<file path="config.mk">
export PLATFORM = asap7
export DESIGN_NAME = prim_arb_rr_flat
export DESIGN_NICKNAME = d
export VERILOG_FILES = /design/src/rtl/prim_arb_pkg.sv /design/src/rtl/prim_arb_rr_if.sv /design/src/rtl/prim_skidbuf.sv /design/src/rtl/prim_arb_rr.sv /design/src/flat_wrapper.sv
export SDC_FILE = /design/constraint.sdc
export NUM_CORES = 1
export LEC_CHECK = 0
export BUFFER_PORTS_ARGS = -buffer_cell BUFx3_ASAP7_75t_R
export CORE_MARGIN = 2
export CORE_UTILIZATION = 54
export CORNER = BC
export CTS_BUF_LIST = BUFx2_ASAP7_75t_R BUFx4_ASAP7_75t_R BUFx8_ASAP7_75t_R
export CTS_CLUSTER_DIAMETER = 25
export DETAILED_ROUTE_END_ITERATION = 8
export PLACE_DENSITY = 0.95
export SYNTH_ARGS = -nofsm -noshare
export SYNTH_HDL_FRONTEND = slang
export SYNTH_HIERARCHICAL = 1
export SYNTH_MINIMUM_KEEP_SIZE = 0
export SYNTH_SLANG_ARGS = --single-unit
</file>
<file path="constraint.sdc">
# times in ps, capacitances in fF
create_clock -name clk -period 425 [get_ports clk]
set_input_delay 63.75 -clock clk [delete_from_list [all_inputs] [get_ports clk]]
set_output_delay 63.75 -clock clk [all_outputs]
set_load 5 [all_outputs]
</file>
<file path="src/rtl/prim_arb_pkg.sv">
// Shared types and the wrap-around priority scan for the round-robin arbiter.
package prim_arb_pkg;

    typedef enum logic {ARB_IDLE, ARB_LOCKED} arb_state_e;

    // Largest requester count the scan function supports.
    localparam int unsigned ARB_MAX_N = 32;
    localparam int unsigned ARB_IDX_W = 5;

    // First set bit of req scanning ptr, ptr+1, ... wrapping at n-1 -> 0; returns ptr if none set.
    function automatic logic [ARB_IDX_W-1:0] rr_pick(
        input logic [ARB_MAX_N-1:0] req,
        input logic [ARB_IDX_W-1:0] ptr,
        input logic [ARB_IDX_W:0]   n
    );
        logic [ARB_IDX_W-1:0] pick;
        logic [ARB_IDX_W:0]   idx;
        logic                 found;
        pick  = ptr;
        found = 1'b0;
        for (int unsigned k = 0; k < ARB_MAX_N; k++) begin
            idx = {1'b0, ptr} + (ARB_IDX_W + 1)'(k);
            if (idx >= n) begin
                idx = idx - n;
            end
            if (!found && (k < 32'(n)) && req[idx[ARB_IDX_W-1:0]]) begin
                pick  = idx[ARB_IDX_W-1:0];
                found = 1'b1;
            end
        end
        return pick;
    endfunction

endpackage

</file>
<file path="src/rtl/prim_arb_rr_if.sv">
// Bundle of the upstream request lanes and the downstream channel of prim_arb_rr.
interface prim_arb_rr_if #(
    parameter int unsigned N     = 4,
    parameter int unsigned WIDTH = 32
);
    localparam int unsigned IDW = (N > 1) ? $clog2(N) : 1;

    logic [N-1:0]       en_i;
    logic [N-1:0]       uvld_i;
    logic [N*WIDTH-1:0] udat_i;
    logic [N-1:0]       ulast_i;
    logic [N-1:0]       urdy_o;
    logic               dstall_i;
    logic               drdy_i;
    logic               dvld_o;
    logic [WIDTH-1:0]   ddat_o;
    logic               dlast_o;
    logic [IDW-1:0]     dsel_o;

    // Producer/consumer side.
    modport master (
        output en_i, uvld_i, udat_i, ulast_i, dstall_i, drdy_i,
        input  urdy_o, dvld_o, ddat_o, dlast_o, dsel_o
    );

    // Arbiter side.
    modport slave (
        input  en_i, uvld_i, udat_i, ulast_i, dstall_i, drdy_i,
        output urdy_o, dvld_o, ddat_o, dlast_o, dsel_o
    );
endinterface

</file>
<file path="src/rtl/prim_skidbuf.sv">
// Two-entry valid/ready skid buffer with registered ready; stall blocks the output side.
module prim_skidbuf #(
    parameter int unsigned WIDTH = 8
) (
    input  logic             clk,
    input  logic             reset,
    input  logic             stall,
    input  logic             uvld,
    input  logic [WIDTH-1:0] udat,
    output logic             urdy,
    output logic             dvld,
    output logic [WIDTH-1:0] ddat,
    input  logic             drdy
);
    logic             out_vld_q;
    logic             skid_vld_q;
    logic [WIDTH-1:0] out_dat_q;
    logic [WIDTH-1:0] skid_dat_q;
    logic             push;
    logic             pop;
    logic             load_out;

    // Ready and valid are forced low while reset is held so nothing moves.
    assign urdy     = !skid_vld_q && !reset;
    assign dvld     = out_vld_q && !stall && !reset;
    assign ddat     = out_dat_q;
    assign push     = uvld && urdy;
    assign pop      = dvld && drdy;
    assign load_out = !out_vld_q || pop;

    // Occupancy: output slot refills from skid first, otherwise from the input.
    always_ff @(posedge clk) begin
        if (reset) begin
            out_vld_q  <= 1'b0;
            skid_vld_q <= 1'b0;
        end else if (load_out) begin
            out_vld_q  <= skid_vld_q || push;
            skid_vld_q <= 1'b0;
        end else if (push) begin
            skid_vld_q <= 1'b1;
        end
    end

    // Payload registers; contents are don't-care while their valid is low.
    always_ff @(posedge clk) begin
        if (load_out) begin
            out_dat_q <= skid_vld_q ? skid_dat_q : udat;
        end
        if (!load_out && push) begin
            skid_dat_q <= udat;
        end
    end
endmodule

</file>
<file path="src/rtl/prim_arb_rr.sv">
// N-way round-robin arbiter with packet lock feeding one skid-buffered downstream channel.
module prim_arb_rr
    import prim_arb_pkg::*;
#(
    parameter int unsigned N     = 4,
    parameter int unsigned WIDTH = 32
) (
    input  logic         clk,
    input  logic         reset,
    prim_arb_rr_if.slave bus
);
    localparam int unsigned IDW = (N > 1) ? $clog2(N) : 1;
    localparam int unsigned SBW = WIDTH + IDW + 1;

    arb_state_e       state_q, state_d;
    logic [IDW-1:0]   ptr_q, ptr_d;
    logic [IDW-1:0]   owner_q, owner_d;
    logic [IDW-1:0]   win;
    logic [IDW-1:0]   gnt;
    logic             gnt_act;
    logic [N-1:0]     cand;
    logic [N-1:0]     urdy;
    logic [WIDTH-1:0] gnt_dat;
    logic             sb_uvld;
    logic             sb_urdy;
    logic [SBW-1:0]   sb_udat;
    logic             sb_dvld;
    logic [SBW-1:0]   sb_ddat;

    // Id following id, wrapping at N-1 (constant 0 when N=1).
    function automatic logic [IDW-1:0] next_id(input logic [IDW-1:0] id);
        return (id == IDW'(N - 1)) ? '0 : id + IDW'(1);
    endfunction

    assign cand = bus.uvld_i & bus.en_i;
    assign win  = IDW'(rr_pick(ARB_MAX_N'(cand), ARB_IDX_W'(ptr_q), (ARB_IDX_W + 1)'(N)));

    // Grant selection and lock/pointer update; an offered but unaccepted grant locks so it cannot be stolen.
    always_comb begin
        state_d = state_q;
        ptr_d   = ptr_q;
        owner_d = owner_q;
        gnt     = owner_q;
        gnt_act = 1'b0;
        case (state_q)
            ARB_IDLE: begin
                if (|cand) begin
                    gnt     = win;
                    gnt_act = 1'b1;
                    if (sb_urdy && bus.ulast_i[win]) begin
                        ptr_d = next_id(win);
                    end else begin
                        state_d = ARB_LOCKED;
                        owner_d = win;
                    end
                end
            end
            ARB_LOCKED: begin
                gnt     = owner_q;
                gnt_act = 1'b1;
                if (sb_urdy && bus.uvld_i[owner_q] && bus.ulast_i[owner_q]) begin
                    state_d = ARB_IDLE;
                    ptr_d   = next_id(owner_q);
                end
            end
        endcase
    end

    // Arbitration state register.
    always_ff @(posedge clk) begin
        if (reset) begin
            state_q <= ARB_IDLE;
            ptr_q   <= '0;
            owner_q <= '0;
        end else begin
            state_q <= state_d;
            ptr_q   <= ptr_d;
            owner_q <= owner_d;
        end
    end

    assign urdy    = gnt_act ? ((N'(1) << gnt) & {N{sb_urdy}}) : '0;
    assign gnt_dat = bus.udat_i[32'(gnt) * WIDTH +: WIDTH];
    assign sb_uvld = |(urdy & bus.uvld_i);
    assign sb_udat = {bus.ulast_i[gnt], gnt, gnt_dat};

    prim_skidbuf #(.WIDTH(SBW)) u_skid (
        .clk   (clk),
        .reset (reset),
        .stall (bus.dstall_i),
        .uvld  (sb_uvld),
        .udat  (sb_udat),
        .urdy  (sb_urdy),
        .dvld  (sb_dvld),
        .ddat  (sb_ddat),
        .drdy  (bus.drdy_i)
    );

    assign bus.urdy_o = urdy;
    assign bus.dvld_o = sb_dvld;
    assign {bus.dlast_o, bus.dsel_o, bus.ddat_o} = sb_ddat;
endmodule

</file>
<file path="src/flat_wrapper.sv">
// flat-port wrapper written by rule: the top's interface ports become plain ports
module prim_arb_rr_flat import prim_arb_pkg::*;
#(
    parameter int unsigned N     = 4,
    parameter int unsigned WIDTH = 32
)
  (clk, reset, bus_en_i, bus_uvld_i, bus_udat_i, bus_ulast_i, bus_dstall_i, bus_drdy_i, bus_urdy_o, bus_dvld_o, bus_ddat_o, bus_dlast_o, bus_dsel_o);
  prim_arb_rr_if #(.N(N), .WIDTH(WIDTH)) bus_i ();
  input  logic clk;
  input  logic reset;
  input wire logic [$bits(bus_i.en_i)-1:0] bus_en_i;
  input wire logic [$bits(bus_i.uvld_i)-1:0] bus_uvld_i;
  input wire logic [$bits(bus_i.udat_i)-1:0] bus_udat_i;
  input wire logic [$bits(bus_i.ulast_i)-1:0] bus_ulast_i;
  input wire logic [$bits(bus_i.dstall_i)-1:0] bus_dstall_i;
  input wire logic [$bits(bus_i.drdy_i)-1:0] bus_drdy_i;
  output wire logic [$bits(bus_i.urdy_o)-1:0] bus_urdy_o;
  output wire logic [$bits(bus_i.dvld_o)-1:0] bus_dvld_o;
  output wire logic [$bits(bus_i.ddat_o)-1:0] bus_ddat_o;
  output wire logic [$bits(bus_i.dlast_o)-1:0] bus_dlast_o;
  output wire logic [$bits(bus_i.dsel_o)-1:0] bus_dsel_o;
  assign bus_i.en_i = bus_en_i;
  assign bus_i.uvld_i = bus_uvld_i;
  assign bus_i.udat_i = bus_udat_i;
  assign bus_i.ulast_i = bus_ulast_i;
  assign bus_i.dstall_i = bus_dstall_i;
  assign bus_i.drdy_i = bus_drdy_i;
  assign bus_urdy_o = bus_i.urdy_o;
  assign bus_dvld_o = bus_i.dvld_o;
  assign bus_ddat_o = bus_i.ddat_o;
  assign bus_dlast_o = bus_i.dlast_o;
  assign bus_dsel_o = bus_i.dsel_o;
  prim_arb_rr #(.N(N), .WIDTH(WIDTH)) u_core (.clk(clk), .reset(reset), .bus(bus_i));
endmodule
</file>
== After elaboration in Yosys (flattened, before gate mapping) ==
Index checks and enable logic that the tools add are counted.
Storage, ports and cells
  bits of input ports: 144
  logic and storage cells: 109
  output and inout bits: 40
  flip-flop bits (word level): 77
Operators by class
  order comparisons: 11
  bitwise gates (word level): 5
  reductions and logical operators: 27
  mux-type cells: 43
  eq/ne operators: 5
  $add $sub $neg: 9
  shift-type cells: 2
Operator list (count)
  $shiftx A128 B8 Y32: 1
  $mux W35: 1
  $lt A5 B6 Y1 const B: 4
  $bmux W1 S5: 4
  $mux W2: 10
  $mux W5: 4
  $ge A6 B3 Y1 const B: 3
  $mux W1: 15
  $sub A5 B3 Y5 const B: 3
  $and A4 B4 Y4: 3
  $logic_and A1 B1 Y1: 12
  $lt A2 B3 Y1 const B: 3
  $bmux W1 S2: 4
  $logic_not A1 Y1: 8
  $pmux W2 S2: 2
  $reduce_or A4 Y1: 2
  $add A2 B2 Y3 const B: 2
  $reduce_and A3 Y1: 2
  $add A2 B1 Y2 const B: 2
  $eq A2 B2 Y1 const B: 2
  $mux W4: 1
  $ne A2 B1 Y1 const B: 2
  $pmux W1 S2: 2
  $shl A1 B2 Y4 const A: 1
  other kinds (7): 9

== Logic depth before layout (Yosys ltp) ==
Gate-level depths: netlist of the first run.
  word-level depth: 23
  depth in mapped cells: 14
  depth with buffers taken out: 11

== Modules after synthesis ==
The synthesis of the first run kept the hierarchy.
By module, submodules not included
  prim_skidbuf: sequential area each 20.995 um^2, instances 1, area an instance 46.466 um^2, cells each 357
  prim_arb_rr: sequential area each 1.458 um^2, instances 1, area an instance 30.254 um^2, cells each 311

== Least setup slack after synthesis of the first run ==
Ideal clock, no wire load.
  kind: in2reg
  start point: in bus_uvld_i[0]
  end point: reg u_core.u_skid.skid_dat_q[33]
  arrival time: 321.7 ps
  path slack: 88.3 ps
  stages: 14
  path buffers: 4
  path through: BUFx6f -> AO22x1 -> OR2x2 -> NAND2x2 -> OA31x2 -> BUFx3 -> AND2x2 -> AO21x1 -> OA211x2 -> AND3x1 -> BUFx3 -> AND2x4 -> BUFx6f -> AO21x2
On the way
  word-level cells in the longest chain between the ends: 22
  elaborated cells between the ends (all ways): 34
  those cells by class: 1 x shift; 20 x mux; 3 x bitwise; 10 x reduce/logical
Ends and longest elaborated chain
  start, declared: line flat_wrapper.sv:12  | input wire logic [$bits(bus_i.uvld_i)-1:0] bus_uvld_i;
  $and A4 B4 Y4: line prim_arb_rr.sv:35  | assign cand = bus.uvld_i & bus.en_i;
  $bmux W1 S5: line prim_arb_pkg.sv:26  | if (!found && (k < 32'(n)) && req[idx[ARB_IDX_W-1:0]]) begin
  $mux W1 (not written as such): line prim_arb_pkg.sv:26
  $mux W1: line prim_arb_pkg.sv:26
  $logic_not A1 Y1: line prim_arb_pkg.sv:26
  $logic_and A1 B1 Y1: line prim_arb_pkg.sv:26
  $mux W1: line prim_arb_pkg.sv:26
  $logic_not A1 Y1: line prim_arb_pkg.sv:26
  [... 7 more ...]
  $shl A1 B2 Y4: line prim_arb_rr.sv:82  | assign urdy = gnt_act ? ((N'(1) << gnt) & {N{sb_urdy}}) : '0;
  $and A4 B4 Y4: line prim_arb_rr.sv:82
  $mux W4: line prim_arb_rr.sv:82
  $and A4 B4 Y4 *: line prim_arb_rr.sv:84  | assign sb_uvld = |(urdy & bus.uvld_i);
  $reduce_or A4 Y1 *: line prim_arb_rr.sv:84
  named net u_core.sb_uvld: line prim_arb_rr.sv:24  | logic sb_uvld;
  $logic_and A1 B1 Y1 *: line prim_skidbuf.sv:27  | assign push = uvld && urdy;
  $logic_and A1 B1 Y1 *: line prim_skidbuf.sv:49  | if (!load_out && push) begin
  end signal, assigned: line prim_skidbuf.sv:50  | skid_dat_q <= udat;
  end, declared: line prim_skidbuf.sv:18  | logic [WIDTH-1:0] skid_dat_q;
Mark *: on every way through the listed nets, which the timed path passes. The rest lies on a longest branch. The select of a mux whose other input is x is not followed.
A chain may end at the register's enable or synchronous reset.

== Worst setup path in the final report of the first run ==
  start point: reg u_core.ptr_q[0]
  end point: out bus_urdy_o[0]
On the way
  word-level cells in the longest chain between the ends: 19
  elaborated cells between the ends (all ways): 41
  those cells by class: 7 x add/sub; 4 x order compare; 1 x shift; 22 x mux; 1 x bitwise; 6 x reduce/logical
Ends and longest elaborated chain
  start, declared: line prim_arb_rr.sv:16  | logic [IDW-1:0] ptr_q, ptr_d;
  start signal, assigned: line prim_arb_rr.sv:77  | ptr_q <= ptr_d;
  parallel branches: the longest is 13 deep, another holds $sub A5 B3 Y5
  $mux W2 *: line prim_arb_pkg.sv:26
  $mux W2 *: line prim_arb_rr.sv:47  | if (|cand) begin
  $pmux W2 S2 *: line prim_arb_rr.sv:45  | case (state_q)
  $shl A1 B2 Y4 *: line prim_arb_rr.sv:82
  $and A4 B4 Y4 *: line prim_arb_rr.sv:82
  $mux W4 *: line prim_arb_rr.sv:82
  end, declared: line flat_wrapper.sv:17  | output wire logic [$bits(bus_i.urdy_o)-1:0] bus_urdy_o;
Mark *: on every way between the ends. The select of a mux whose other input is x is not followed.

==> reports/qor.yml, run 1 <==
cts_resized: 0
cts_setup_buffers: 0
ant_nets: 0
status: "finished, final reports clean"
cts_tree: "done"
p_leak_nw: 59.6
ys_warn_count: 34
port_buffers: 183
syn_to_final_growth_pct: 21.5
gr-total-overflow: 0
end_kind: "primary output"
max_slew_margin_pct: 32.9
coreArea_um2: 137
yosysTopAreaCell: "DFFHQNx1"
clkSinkCount: 77
final_nets: 967
die_y_um: 15.9
cts_buffers: 9
intPower_uw: 895
drt_iter0_drc: 141
crit_family: "simple AND/OR/NAND/NOR gates"
grt_start_max_net_pins: 73
ir_drop_mv: 5.20
synthArstFlopShare_pct: 0
hold_viol: 0
final_util_pct: 67.9
wl_um: 1850
worst_pin_slew_ps: 215
p_clk_share_pct: 11.8
insertion_delay_ps: 47
grt_pass1_vias: 5643
finalInstanceArea_um2: 93.2
postPlaceCellArea_um2: 91.8
start_util_pct: 55.9
core.rowCount: 43
r2r_start: "u_core/ptr_q[1]"
slowest_stage: "DFFHQNx1"
r2r_slack_ps: 76
synthTopCellsByArea: "DFFHQNx1 29%, AO21x1 13%, AND2x2 12%, OA21x2 9.7%, AOI21x1 5.9%"
drive_above_1_share_pct: 53.0
cts_hold_repair.buffers: 0
synthCells: 668
p_sw_share_pct: 35.4
worstPathRequired_ps: 361
ys.flop_type: "DFFHQNx1"
clk_pin_slew_ps: 17
setup-tns-final_ps: 0
crit_buf_inv: 2
wirelength_m2_um: 664
drc: 0
max_stage_delay_ps: 55
cpMostUsedCell: "BUFx3"
vias: 6307
power_switching_uw: 490
fp.dieW_um: 15.9
viasPerCell: 6.91
synthDistinctLibCells: 37
dp_hpwl_um: 1460
drv_slew: 0
syn_nets: 812
crit_path_start_kind: "flip-flop"
yosysTopAreaCellShare_pct: 29.3
fin_crit_sh_pct: 89.4
dieArea_um2: 253
syn_avg_cell_area_um2: 0.115
hold_depth: 2
hold_start: "reset"
hold_end: "u_core/owner_q[0]"
htree_levels: 3
min_path_type: "in -> reg"
root_buffer: "BUFx4"
maxCapViolations: 0
timing.fmax_mhz: 2630
setup_viol: 0
seq_area_frac_synth_pct: 29.3
grt_first_pass_wirelength_um: 2850
worstPathArrival_ps: 316
cp_cell_sequence: "AO32x1 -> OR3x1 -> AND2x2 -> NAND2x1 -> OA21x2 -> BUFx3 -> AND3x1 -> BUFx3"
first_pass_iters: 4
skew_ps: 2.44
synth.ff_latch_count: 77
rsz0062_at_grt: "no"
wl_m4_um: 266
rr_endpoint: "u_core/u_skid/skid_dat_q[11]"
ys_top_cells_by_count: "113 x AO21x1, 104 x AND2x2, 77 x DFFHQNx1, 73 x OA21x2, 47 x INVx1"
reg2reg_depth: 12
synth.cell_area_um2: 76.7
finalCriticalPeriod_ps: 380
crit_type: "reg -> out"
n_antenna_cell: 0
yosysMostFrequentCell: "AO21x1"
p_seq_share_pct: 40.4
crit_fanout: 23
p_per_area_nw_per_um2: 14900
dr_wl_m3_um: 799
top_level_ports: 184
grt.total_usage_pct: 8.68
wl_per_cell_um: 2.03
clockBufferDepth: 2
comb_power_share_pct: 47.8
routabilityCongestion: 0.573
-- worst reg2reg max path: stages, from the launching register on --
cell,delay (ps)
DFFHQNx1,51
INVx1,22
AO32x1,26
AO22x2,26
OA31x2,29
BUFx3,32
AND2x2,22
AO21x1,11
OA211x2,21
AND3x1,24
BUFx3,39
AOI21x1,24
AO21x2,20
-- registers in the layout, summed over array words and instances (netlist names) --
signal and count:
u_core/u_skid/skid_vld_q 1, u_core/u_skid/ddat 35, u_core/u_skid/out_vld_q 1, u_core/ptr_q 2
u_core/owner_q 2, u_core/state_q 1, u_core/u_skid/skid_dat_q 35
-- how the worst max path moves through the flow --
stage / from / end / slack, ps / depth (start not counted)
floorplan: bus_uvld_i[0] / u_core/u_skid/skid_dat_q[33] / 88 / 14
global placement: bus_uvld_i[1] / u_core/u_skid/skid_dat_q[10] / 53 / 13
detailed placement: bus_uvld_i[1] / u_core/u_skid/skid_dat_q[13] / 48 / 13
CTS: u_core/ptr_q[0] / bus_urdy_o[3] / 48 / 9
global route: u_core/ptr_q[0] / bus_urdy_o[3] / 36 / 9
finish: u_core/ptr_q[0] / bus_urdy_o[0] / 45 / 8
-- layout make-up --
class	instances	area, um2
clock buffers	11	1.17
clock inverters	4	0.292
fillers	695	44.1
inverters	49	2.20
multi-input cells	493	47.6
flip-flops and latches	77	22.5
well taps	86	2.51
repair buffers	193	16.9
-- logic make-up (layout without fill, tap and decap cells) --
group | after synthesis | after routing | share of synthesized area (%)
AND/OR/NAND/NOR | 213 | 213 | 24.8
buffers and inverters | 98 | 257 | 8.65
AO/OA/AOI/OAI | 279 | 279 | 37.1
XOR/XNOR | 1 | 1 | 0.209
flip-flops | 77 | 77 | 29.3
-- layer usage --
layer / vias to the layer above / part of all wire [%] / GRT usage, %
M4: 107 / 14 / 4.86
M5: 0 / 6.6 / 2.89
M1: 2552 / - / -
M2: 3215 / 36 / 18.5
M7: - / 0 / 0
M3: 433 / 43 / 16.3
M6: 0 / 0 / 0
-- cell usage in the layout (no fill, tap or decap), types with 3 or more instances in the layout --
cell | Yosys | layout
OAI21x1 | 3 | 3
OR4x1 | 3 | 3
OA211x2 | 5 | 5
INVx1 | 47 | 47
BUFx4 | 2 | 9
AO32x1 | 4 | 4
AO22x1 | 3 | 3
OR2x2 | 4 | 4
DFFHQNx1 | 77 | 76
NAND2x1 | 42 | 42
AND2x2 | 104 | 104
AND3x1 | 10 | 10
OR3x1 | 7 | 7
OA21x2 | 73 | 73
AO21x2 | 30 | 30
NOR2x1 | 37 | 37
BUFx3 | 8 | 192
AOI21x1 | 39 | 39
AO21x1 | 113 | 113
-- per-stage QoR --
stage                     hold slack [ps]  setup slack, ps  power [mW]  std cells
final                                29.9             45.3        1.38        913
after global routing                 28.3             36.4        1.43        913
after CTS                            28.4             47.5        1.39        913
after detailed placement             44.9             48.0        1.23        898
after global placement               44.9             52.7        1.23        898
after floorplan                      44.1             88.3        1.09        668
-- power groups by stage --
| stage | Sequential, mW | Combinational (mW) | Clock (mW) |
|---|---|---|---|
| 2_1_floorplan | 0.562 | 0.529 | 0 |
| 6_report | 0.560 | 0.662 | 0.163 |
| 3_3_place_gp | 0.569 | 0.656 | 0 |
| 3_5_place_dp | 0.571 | 0.663 | 0 |
| 4_1_cts | 0.560 | 0.665 | 0.165 |
| 5_1_grt | 0.566 | 0.689 | 0.172 |
(Power assumes the default switching activity.)
==> run 2, diff against run 1 <==
CORE_UTILIZATION = 40   (was 54)
CTS_CLUSTER_DIAMETER = unset   (was 25)
PLACE_DENSITY = 0.77   (was 0.95)
SKIP_LAST_GASP = 1   (was unset)
==> reports/qor.yml, run 2 (same netlist as run 1, synthesis figures left out) <==
reg2reg_depth: 12
nFillCells: 1007
grt_start_max_net_pins: 72
hold_viol: 0
end_kind: "primary output"
wl_per_cell_um: 2.03
gr-total-overflow: 0
cts_tree: "done"
setup_viol: 0
top_level_ports: 184
worstPathRequired_ps: 361
r2r_slack_ps: 48
die_y_um: 17.8
root_buffer: "BUFx4"
startpoint: "u_core/ptr_q[0]"
setup-tns-final_ps: 0
clockBufferDepth: 2
first_pass_iters: 3
port_buffers: 183
htree_levels: 3
r2r_start: "u_core/ptr_q[1]"
final_common_cell: "BUFx3"
ant_nets: 0
routabilityCongestion: 0.531
drt_iter0_drc: 111
n_antenna_cell: 0
worst_pin_slew_ps: 228
wl_um: 1880
ir_drop_mv: 3.01
total_power_mw: 1.39
hold_end: "u_core/owner_q[0]"
rsz0062_at_grt: "no"
maxCapViolations: 0
crit_fanout: 37
grt_pass1_vias: 5657
drive_above_1_share_pct: 53.0
dieArea_um2: 319
timing.fmax_mhz: 2630
clk_pin_slew_ps: 17
vias: 6128
regArea_um2: 22.5
skew_ps: 2.22
crit_path_start_kind: "flip-flop"
min_path_type: "in -> reg"
drv_slew: 0
drc: 0
rr_endpoint: "u_core/u_skid/skid_dat_q[11]"
fin_crit_sh_pct: 89.5
cts_buffers: 9
core.rowCount: 50
cts_resized: 0
start_util_pct: 41.3
max_slew_margin_pct: 28.7
worstPathArrival_ps: 317
status: "finished, final reports clean"
p_leak_nw: 59.6
clkSinkCount: 77
dp_hpwl_um: 1470
p_per_area_nw_per_um2: 14800
syn_to_final_growth_pct: 22.0
grt.total_usage_pct: 7.06
final_nets: 966
coreArea_um2: 186
grt_first_pass_wirelength_um: 2930
hold_start: "reset"
hold_depth: 2
insertion_delay_ps: 47
viasPerCell: 6.61
finalCriticalPeriod_ps: 380
crit_type: "reg -> out"
multi_input_area_um2: 47.6
final_cell_mix: "191 x BUFx3, 113 x AO21x1, 104 x AND2x2"
fp.dieW_um: 17.8
-- run 2: changes by cell type in the layout (fill, tap and decap cells not counted) --
cell	delta
BUFx2	+4
INVx4	-1
INVx3	-1
BUFx3	-1
INVx2	-1
-- run 2: final cells by class --
cell class              count  share of cell area (%)
repair buffers            192                    18.0
multi-input cells         493                    50.9
well taps                 100                    3.12
inverters                  49                    2.35
clock buffers              15                    1.56
flip-flops and latches     77                    24.0
clock inverters             1                  0.0779
-- run 2: report_power, final --
| group | switching [mW] | internal, mW |
|---|---|---|
| Clock | 0.0919 | 0.0772 |
| Combinational | 0.300 | 0.359 |
| Sequential | 0.0923 | 0.466 |
-- run 2: worst max-delay path: stages, from the launching register on --
cell and delay, ps:
DFFHQNx1 54, AO32x1 27, OR3x1 32, AND2x2 24
NAND2x1 8, OA21x2 38, INVx2 10, BUFx3 35
AND3x1 20, BUFx3 17
-- run 2: worst max path at each step --
stage                                              end  slack (ps)  depth (start not counted)
after floorplan           u_core/u_skid/skid_dat_q[33]          88                         14
after global placement    u_core/u_skid/skid_dat_q[10]          50                         13
after detailed placement   u_core/u_skid/skid_dat_q[9]          47                         13
after CTS                                bus_urdy_o[3]          31                          8
after global routing                     bus_urdy_o[1]           1                          7
final                                    bus_urdy_o[3]          45                          9
-- run 2: routing by layer --
metal / vias up / track usage [%] / wire [um]
M4: 140 / 3.39 / 201
M3: 371 / 12.3 / 788
M5: 2 / 3.90 / 158
M6: 0 / 0 / 0
M7: - / 0 / 0
M1: 2551 / - / -
M2: 3064 / 15.3 / 733
-- run 2: repair_timing --
item	4_1_cts	5_1_grt
hold buffers	0	0
endpoints found under the setup margin	0	2
setup buffers	0	0
-- run 2: per-stage QoR --
step                      hold slack [ps]  setup slack, ps  util (%)  cell area [um2]  cells
after CTS                            26.3             31.2      50.4             93.7    928
after global routing                 26.8             1.34      50.4             93.6    927
final                                29.0             44.5      50.4             93.6    927
after global placement               44.9             50.1      49.6             92.2    912
after floorplan                      44.1             88.3         -             76.7    668
after detailed placement             44.8             46.7      49.6             92.2    912
==> run 3, diff against run 2 <==
ABC_AREA = 1   (was unset)
CORE_ASPECT_RATIO = 1.5   (was unset)
PLACE_DENSITY = 0.75   (was 0.77)
==> reports/qor.yml, run 3 <==
clkSinkCount: 77
hold_depth: 2
fp.dieW_um: 16.0
die_y_um: 22.1
cts_setup_buffers: 0
crit_path_start_kind: "flip-flop"
rsz0062_at_grt: "no"
min_path_type: "in -> reg"
syn_nets: 939
synthDistinctLibCells: 33
synthCells: 795
viasPerCell: 6.15
max_slew_margin_pct: 2.17
synth_comb_area_leader: "compound AO/OA/AOI/OAI gates"
nFillCells: 1179
synth_fa_ha_area_share_pct: 0
clk_pin_slew_ps: 19
synth.ff_latch_count: 77
postPlaceCellArea_um2: 103
ys.flop_type: "DFFHQNx1"
ys_top_cells_by_count: "209 x INVx1, 104 x NOR2x1, 88 x OAI21x1, 77 x DFFHQNx1, 70 x AO21x1"
grt_start_max_net_pins: 106
synthTopCellsByArea: "DFFHQNx1 26%, OAI21x1 12%, INVx1 11%, NOR2x1 10%, AOI21x1 7.9%"
synthSimpleGateAreaFrac_pct: 20.3
routabilityCongestion: 0.555
top_layer_used: "M5"
maxCapViolations: 0
drt_iter0_drc: 154
cts_buffers: 9
setup_viol: 0
syn_avg_cell_area_um2: 0.109
clockBufferDepth: 2
crit_fanout: 14
start_util_pct: 40.7
wl_per_cell_um: 1.91
first_pass_iters: 2
syn_to_final_growth_pct: 20.4
worst_pin_slew_ps: 313
wirelength_m2_um: 695
fin_crit_sh_pct: 94.4
yosysTopAreaCell: "DFFHQNx1"
synth_xor_area_share_pct: 0.570
grt_first_pass_wirelength_um: 3210
yosysTopAreaCellShare_pct: 25.8
status: "finished, final reports clean"
grt_pass1_vias: 6454
startpoint: "u_core/ptr_q[0]"
finalInstanceArea_um2: 105
synth-compound-area-share_pct: 36.8
drv_slew: 0
synthArstFlopShare_pct: 0
hold_viol: 0
final_cell_mix: "209 x INVx1, 188 x BUFx3, 104 x NOR2x1"
top_level_ports: 184
cts_tree: "done"
timing.fmax_mhz: 2490
root_buffer: "BUFx4"
grt.total_usage_pct: 7.05
r2r_slack_ps: 28
drc: 0
n_antenna_cell: 0
end_kind: "primary output"
coreArea_um2: 214
htree_levels: 3
vias: 6696
crit_type: "reg -> out"
yosysMostFrequentCell: "INVx1"
r2r_start: "u_core/ptr_q[1]"
worstPathRequired_ps: 361
setup-tns-final_ps: 0
skew_ps: 2.88
dr_wl_m3_um: 1010
final_nets: 1096
wl_m4_um: 167
ys_warn_count: 34
crit_path_end: "bus_urdy_o[3]"
finalCriticalPeriod_ps: 401
wl_um: 2080
port_buffers: 183
worstPathArrival_ps: 338
drive_above_1_share_pct: 28.9
core.rowCount: 66
insertion_delay_ps: 47
seq_area_frac_synth_pct: 25.8
rr_endpoint: "u_core/u_skid/skid_dat_q[31]"
final_util_pct: 49.0
synth.cell_area_um2: 87.0
gr-total-overflow: 0
dieArea_um2: 354
dp_hpwl_um: 1700
ant_nets: 0
final_common_cell: "INVx1"
reg2reg_depth: 15
[run 3: cell families after synthesis]
kind of cell / count (synthesis)
buffers and inverters: 263
DFF: 77
AOI/OAI and AO/OA: 279
xor gates and xnor gates: 3
and+or+nand+nor: 173
[run 3: cell type report]
cell class                      count  area [um2]  area share, %
Timing Repair Buffer              191        16.9           16.1
Clock inverter                      6       0.467          0.445
Multi-Input combinational cell    455        50.2           47.9
Tap cell                          132        3.85           3.67
Clock buffer                       10       0.991          0.946
Inverter                          218        9.91           9.46
Sequential cell                    77        22.5           21.4
[run 3: how the worst min path moves through the flow]
stage                                            start                            to
final                                            reset               u_core/ptr_q[0]
after CTS                                        reset               u_core/ptr_q[0]
after detailed placement  u_core/u_skid/skid_dat_q[11]  u_core/u_skid/skid_dat_q[11]
after global placement    u_core/u_skid/skid_dat_q[22]  u_core/u_skid/skid_dat_q[22]
after global routing                             reset               u_core/ptr_q[0]
after floorplan            u_core/u_skid/skid_dat_q[0]   u_core/u_skid/skid_dat_q[0]
[run 3: metrics by stage]
stage / worst slack [ps] / hold slack, ps / instances
3_3_place_gp: 15.1 / 41.9 / 1073
6_report: 23.6 / 26.5 / 1089
3_5_place_dp: 12.0 / 42.2 / 1073
2_1_floorplan: 25.9 / 41.3 / 795
5_1_grt: 7.92 / 24.6 / 1089
4_1_cts: 11.1 / 24.7 / 1089
[run 3: critical path, cell delays in order (launching register included)]
cell and delay [ps]:
DFFHQNx1 40, BUFx6f 21, INVx8 12, AOI21x1 16, OAI21x1 12, NAND2x2 21
INVx1 15, AOI21x1 25, NAND2x2 13, NAND2x2 17, AO21x2 30, AO21x2 22
NOR2x1 13, BUFx3 21
[run 3: layer usage]
metal	vias to the layer above	global-route usage, %
M2	3476	12.7
M7	-	0
M5	0	4.29
M6	0	0
M1	2795	-
M3	292	14.7
M4	133	2.74
[run 3: timing repair]
action / CTS / global route
resized for setup: 0 / 2
hold buffers: 0 / 0
endpoints found under the setup margin: 0 / 24
Power of run 3 is left out: the tool's default activity adds up to more than one toggle a clock period on the data nets, which glitch-free logic cannot reach.
